`src/rtl/reg_write_back.sv`:
```
// reg_write_back
// Write-back end of the multicycle CPU register file. Holds the 32x32
// register array, two registered read ports and a one-deep staged write
// port that commits on the edge after the request is accepted.
//
// Ports:
//   clk, reset             clock and synchronous active-high reset
//   rs_addr, rt_addr       read port addresses (from the read muxes)
//   rd_field               instruction rd field, a destination candidate
//   RegDst                 destination select: rt / rd / $31 / $0 (discard)
//   MemtoReg               data select: alu_out / mdr / pc_plus4 / zero
//   RegWrite               write request, sampled every rising edge
//   alu_out, mdr, pc_plus4 write-data sources
//   read_data1/2           registered contents of rs_addr / rt_addr
//   wb_busy                high while a staged write awaits commit
//   wb_done                one-cycle pulse in the cycle after a commit
//   wb_dst                 destination of the most recent commit
module reg_write_back #(
  parameter int DATA_W = 32,
  parameter int ADDR_W = 5
) (
  input  logic              clk,
  input  logic              reset,
  input  logic [ADDR_W-1:0] rs_addr,
  input  logic [ADDR_W-1:0] rt_addr,
  input  logic [ADDR_W-1:0] rd_field,
  input  logic [1:0]        RegDst,
  input  logic [1:0]        MemtoReg,
  input  logic              RegWrite,
  input  logic [DATA_W-1:0] alu_out,
  input  logic [DATA_W-1:0] mdr,
  input  logic [DATA_W-1:0] pc_plus4,
  output logic [DATA_W-1:0] read_data1,
  output logic [DATA_W-1:0] read_data2,
  output logic              wb_busy,
  output logic              wb_done,
  output logic [ADDR_W-1:0] wb_dst
);

  localparam int NREGS = 2 ** ADDR_W;

  localparam logic [0:0] IDLE   = 1'b0;
  localparam logic [0:0] COMMIT = 1'b1;

  logic [0:0]        state;
  logic [ADDR_W-1:0] dst_q;
  logic [DATA_W-1:0] data_q;
  logic [DATA_W-1:0] regs [NREGS];

  logic [ADDR_W-1:0] dst_sel;
  logic [DATA_W-1:0] data_sel;
  logic              bypass1;
  logic              bypass2;
  logic              committing;

  assign committing = (state == COMMIT);
  assign wb_busy    = committing;

  // Destination and data selection for the write being accepted this edge.
  // RegDst=3 targets $0, so the commit happens but the array is untouched.
  always_comb begin
    dst_sel = '0;
    case (RegDst)
      2'd0:    dst_sel = rt_addr;
      2'd1:    dst_sel = rd_field;
      2'd2:    dst_sel = ADDR_W'(31);
      default: dst_sel = '0;
    endcase

    data_sel = '0;
    case (MemtoReg)
      2'd0:    data_sel = alu_out;
      2'd1:    data_sel = mdr;
      2'd2:    data_sel = pc_plus4;
      default: data_sel = '0;
    endcase
  end

  // A read of the register being committed on this same edge must see the
  // new value, since the array itself only updates at this edge.
  assign bypass1 = committing && (dst_q == rs_addr) && (rs_addr != '0);
  assign bypass2 = committing && (dst_q == rt_addr) && (rt_addr != '0);

  always_ff @(posedge clk) begin
    if (reset) begin
      state      <= IDLE;
      dst_q      <= '0;
      data_q     <= '0;
      read_data1 <= '0;
      read_data2 <= '0;
      wb_done    <= 1'b0;
      wb_dst     <= '0;
      for (int i = 0; i < NREGS; i++) begin
        regs[i] <= '0;
      end
    end else begin
      wb_done <= committing;

      // $0 is never written, so regs[0] stays at its reset value of zero.
      if (committing) begin
        if (dst_q != '0) begin
          regs[dst_q] <= data_q;
        end
        wb_dst <= dst_q;
      end

      if (rs_addr == '0) begin
        read_data1 <= '0;
      end else if (bypass1) begin
        read_data1 <= data_q;
      end else begin
        read_data1 <= regs[rs_addr];
      end

      if (rt_addr == '0) begin
        read_data2 <= '0;
      end else if (bypass2) begin
        read_data2 <= data_q;
      end else begin
        read_data2 <= regs[rt_addr];
      end

      // A request in either state (re)loads the stage, which gives one
      // commit per cycle while RegWrite stays high.
      case (state)
        IDLE: begin
          if (RegWrite) begin
            dst_q  <= dst_sel;
            data_q <= data_sel;
            state  <= COMMIT;
          end
        end
        default: begin
          if (RegWrite) begin
            dst_q  <= dst_sel;
            data_q <= data_sel;
            state  <= COMMIT;
          end else begin
            state  <= IDLE;
          end
        end
      endcase
    end
  end

endmodule

```
`config.mk`:
```
export PLATFORM = asap7
export DESIGN_NAME = reg_write_back
export DESIGN_NICKNAME = d
export VERILOG_FILES = /design/src/rtl/reg_write_back.sv
export SDC_FILE = /design/constraint.sdc
export NUM_CORES = 2
export LEC_CHECK = 0
export BUFFER_PORTS_ARGS = -buffer_cell BUFx2_ASAP7_75t_R
export CORE_ASPECT_RATIO = 1.75
export CORE_MARGIN = 1.5
export CORE_UTILIZATION = 58
export CORNER = BC
export CTS_BUF_LIST = BUFx8_ASAP7_75t_R
export CTS_CLUSTER_DIAMETER = 8
export CTS_CLUSTER_SIZE = 8
export DETAILED_ROUTE_END_ITERATION = 16
export GPL_ROUTABILITY_DRIVEN = 0
export PLACE_DENSITY_LB_ADDON = 0.25
export SKIP_LAST_GASP = 1
export SLEW_MARGIN = 15
export SYNTH_ARGS = -nofsm -noshare
export SYNTH_HDL_FRONTEND = slang
export SYNTH_SLANG_ARGS = --single-unit
```
`constraint.sdc`:
```
# times in ps, capacitances in fF
create_clock -name clk -period 220 [get_ports clk]
set_input_delay 11 -clock clk [delete_from_list [all_inputs] [get_ports clk]]
set_output_delay 11 -clock clk [all_outputs]
set_load 2 [all_outputs]
```
* Yosys cells after proc, flatten, opt, wreduce, memory -nomap -nowiden
Memories as Yosys holds them, arrays and structs flattened. A register that Yosys moved wholly into a read port is not among the register bits.
Cells that the tools add are included.
** Storage, ports and cells
- Memories :: 1
- Memory bits (writable) :: 1024
- Word-level logic and storage cells :: 30
- Input bits :: 118
- Flip-flop bits (word level) :: 44
- Output and inout bits :: 71
** Operators by class
- Reductions and logical operators :: 8
- Mux-type cells :: 12
- Equality and inequality tests :: 4
** Memories
- regs :: depth 32, width 32, rd ports 2, clocked after Yosys merged registers in 2, write ports 32, RTL line 48 : logic [DATA_W-1:0] regs [NREGS];
** Operators with widths (number)
- $pmux 32 s3 :: 1
- $mux 32 :: 1
- $reduce_or 32->1 :: 1
- $pmux 5 s3 :: 1
- $logic_not 5->1 :: 2
- $mux 1 :: 8
- $mux 5 :: 1
- $reduce_bool 5->1 :: 1
- $eq 2x1->1 const B :: 2
- $eq 2x2->1 const B :: 2
- $logic_not 2->1 :: 2
- $reduce_or 2->1 :: 2

* Longest topological paths before layout
- Depth after elaboration :: 7
- Depth in mapped cells :: 10
- Depth with buffers taken out :: 6

* Least setup slack after synthesis
No wires, ideal clock.
- Path type :: reg-to-reg
- From :: register, netlist name dst_q[3]
- To :: register read_data2[23], read port of regs
- Arrival :: 202.0 ps
- Period minus slack after synthesis :: 217.1 ps
- Cell stages (with the launch flop) :: 10
- Setup slack :: 2.9 ps
- Buffers on the path :: 4
- Required time :: 204.9 ps
- Setup time :: 15.1 ps
- Cell sequence :: DFFHQNx1 -> BUFx2 -> AND3x1 -> BUFx2 -> AOI211x1 -> AND3x1 -> BUFx2 -> BUFx2 -> AOI21x1 -> OA21x2
** RTL lines
- to (decl) :: RTL line 34 : output logic [DATA_W-1:0] read_data2,

==> metrics.yaml <==
logic_synthesis:
  yosysSeqAreaShare_pct: 34.5
  yosysTopAreaCell: "DFFHQNx1"
  synthArstFlopShare_pct: 0
  netlist_instances: 7557
  syn_nets: 7675
  netlist_top_cells_count: "1100 x DFFHQNx1, 1077 x OR3x1, 1053 x OAI21x1, 779 x BUFx2, 675 x OA211x2"
  ys_types: 36
  avgSynthCellArea_sq_um: 0.123
  ys_warn_count: 1
  synthTopCellsByArea: "DFFHQNx1 35%, OAI21x1 13%, OR3x1 10%"
  synth_top_area_share_pct: 34.5
  synthFlopType: "DFFHQNx1"
  synth_seq_cells: 1100
  synth.most_common_cell: "DFFHQNx1"
  synth_area_sq_um: 929
worst_setup_path:
  required_ps: 298
  end_kind: "flip-flop"
  crit_fanout: 73
  critPathLaunchType: "input port"
  max_stage_delay_ps: 46
  crit_arrival_ps: 332
  slowest_stage: "OR3x1"
  worstPathCellList: "BUFx2 > BUFx2 > BUFx8 > BUFx2 > BUFx6f > BUFx6f > OR3x1 > OAI21x1"
  worstSetupPathType: "in2reg"
  crit_top_cell: "BUFx2"
clock_network:
  htree_levels: 4
  cts_tree: "done"
  clockRootBuffer: "BUFx8"
  clock-sinks: 1100
  numCtsBuffers: 163
  clk_latency_ps: 94
  cts_buffer_depth: 4
  path_clk_slew_ps: 10
cells_and_area:
  design_area_sq_um: 1040
  n_fill_cell: 8337
  area_growth_pct: 11.9
  final_nets: 8287
  diodes: 0
  drive_above_1_share_pct: 34.4
pwr:
  clkPwrFrac_pct: 36.9
  switching_share_pct: 27.1
  power_frac_seq_pct: 45.8
  combPwrFrac_pct: 17.3
  powerDensity_nw_per_um2: 16300
  p_int_uw: 12400
  p_leak_uw: 0.704
  power_switching_uw: 4600
  ir_drop_mv: 6.17
  finalPower_uw: 17000
die:
  start_util_pct: 58.4
  die_x_um: 33.2
  die_h_um: 55.9
  dieArea_sq_um: 1860
  num_rows: 195
  ios: 189
  coreArea_sq_um: 1590
detailed_routing:
  drtIter0Drc: 2547
  viasPerCell: 9.50
  avgRoutedWirePerCell_um: 4.05
  dr_wl_m4_mm: 5.95
  wl_m3_mm: 16.8
  remaining_drc_errors: 0
  drtPass1Iterations: 5
  wl_m2_mm: 8.48
  ant_nets: 0
  wl_mm: 35.1
  vias: 82300
sta:
  worstMarginPinSlew_ps: 269
  slew-limit-headroom_pct: 16.0
  finalWorstSetupSlack_ps: -33.4
  slew_viol_final: 0
  rsz0062_at_grt: "true"
  period_needed_ps: 253
  hold_viol: 0
  setup_viol: 99
  period_share_pct: 115
  fmax_mhz: 3950
  finClkSkew_ps: 6.67
global_route:
  grt_usage_pct: 21.6
  grt_pass1_wl_mm: 47.9
  grt_pass1_vias: 71200
  grt_max_degree: 112
  overflow: 0
run_status:
  violations: "setup timing"
  outcome: "complete, but fails checks"
place:
  pre_cts_slack_ps: -26.5
  port_buffers: 188
  postPlaceCellArea_sq_um: 984
  dpl.hpwl_mm: 24.9
min_path:
  min_path_type: "in2reg"
run:
  maxCapViolations: 0
critical path: cells and delay by family:
family	cells	cell delay, ps
buffers and inverters	6	161
and+or+nand+nor	1	46
AOI/OAI and AO/OA	1	7
power groups by stage:
stage,Clock [uW],Combinational (uW),Sequential (uW)
3_5_place_dp,0,2710,7990
5_1_grt,6420,2970,7780
6_report,6270,2940,7780
2_1_floorplan,0,2010,7900
3_3_place_gp,0,2700,8000
4_1_cts,6170,2850,7780
placed cells by master (no fill, tap or decap), types with 10 or more instances in the layout:
cell      netlist  routed
DFFHQNx1     1100    1096
NAND2x1       668     663
OA31x2         19      19
BUFx6f          8     322
AND3x1         78      72
OR2x2         111     107
AND2x2        329     313
OA211x2       675     675
OA21x2        112     112
OR3x1        1077    1076
BUFx3          72     506
AO32x1         37      37
AOI21x1        38      38
OR5x1          14      14
BUFx4f          5      15
AOI22x1        29      29
OR4x1          76      74
XOR2x2         10      10
INVx1         557     552
AND2x4          0      16
BUFx8           0     171
NOR2x1         55      51
AO21x1        388     388
AO22x1         23      23
AOI221x1       12      12
AO222x2        14      14
OA33x2         16      16
AO221x1       114     114
BUFx2         779     460
OAI21x1      1053    1053
AOI211x1       50      50
sequential cells by signal, indices dropped and copies added, names as in the netlist:
name and flops:
data_q 32, dst_q 5, read_data1 32, read_data2 32, regs 992, wb_busy 1, wb_done 1, wb_dst 5
per-stage QoR:
stage / std cells / TNS, ps / hold slack [ps] / util [%]
after CTS: 8652 / -64.7 / 0.0274 / 65.2
final: 8664 / -1529 / 11.6 / 65.4
after global routing: 8664 / -65.4 / 7.23 / 65.4
after global placement: 8198 / -1061 / 42.4 / 61.9
after detailed placement: 8198 / -1027 / 42.6 / 61.9
after floorplan: 7557 / 0 / 34.4 / -
repair_timing:
action | 4_1_cts | 5_1_grt
resized for setup | 46 | 28
endpoints found under the setup margin | 611 | 288
pin swaps | 1 | 13
hold endpoints to repair | 355 | 0
hold buffers | 276 | 0
setup buffers | 5 | 10
cloned | 1 | 2
layer usage:
| metal | global-route usage (%) | up-vias | share of wire (%) |
|---|---|---|---|
| M7 | 0.875 | - | 0.48 |
| M6 | 0.165 | 24 | 0.15 |
| M5 | 13.6 | 44 | 10 |
| M4 | 7.67 | 1590 | 17 |
| M3 | 44.1 | 8906 | 48 |
| M2 | 39.9 | 44000 | 24 |
| M1 | - | 27700 | - |
worst paths after layout:
path	startpoint	endpoint	cells after the start	slack, ps
max	reset	regs[29][14]	8	-33
min	alu_out[22]	data_q[22]	6	12
max reg2reg	wb_busy	regs[1][5]	8	-5
min reg2reg	regs[4][24]	regs[4][24]	2	43
kinds of logic (layout without fill, tap and decap cells):
logic type	after synthesis	after routing	synth area share, %
AOI/OAI and AO/OA	2599	2599	32.6
and+or+nand+nor	2419	2420	23.0
buffers and inverters	1429	2047	9.74
DFF	1100	1100	34.5
xor gates and xnor gates	10	10	0.173
cell type report:
class | instances | area [sq um] | share of cell area (%)
Sequential cell | 1100 | 321 | 30.9
Inverter | 561 | 24.8 | 2.38
Tap cell | 488 | 14.2 | 1.37
Clock inverter | 5 | 0.656 | 0.0632
Clock buffer | 167 | 29.2 | 2.81
Multi-Input combinational cell | 5029 | 520 | 50.0
Timing Repair Buffer | 1314 | 130 | 12.5
No activity file was read; power rests on OpenSTA's default activity.
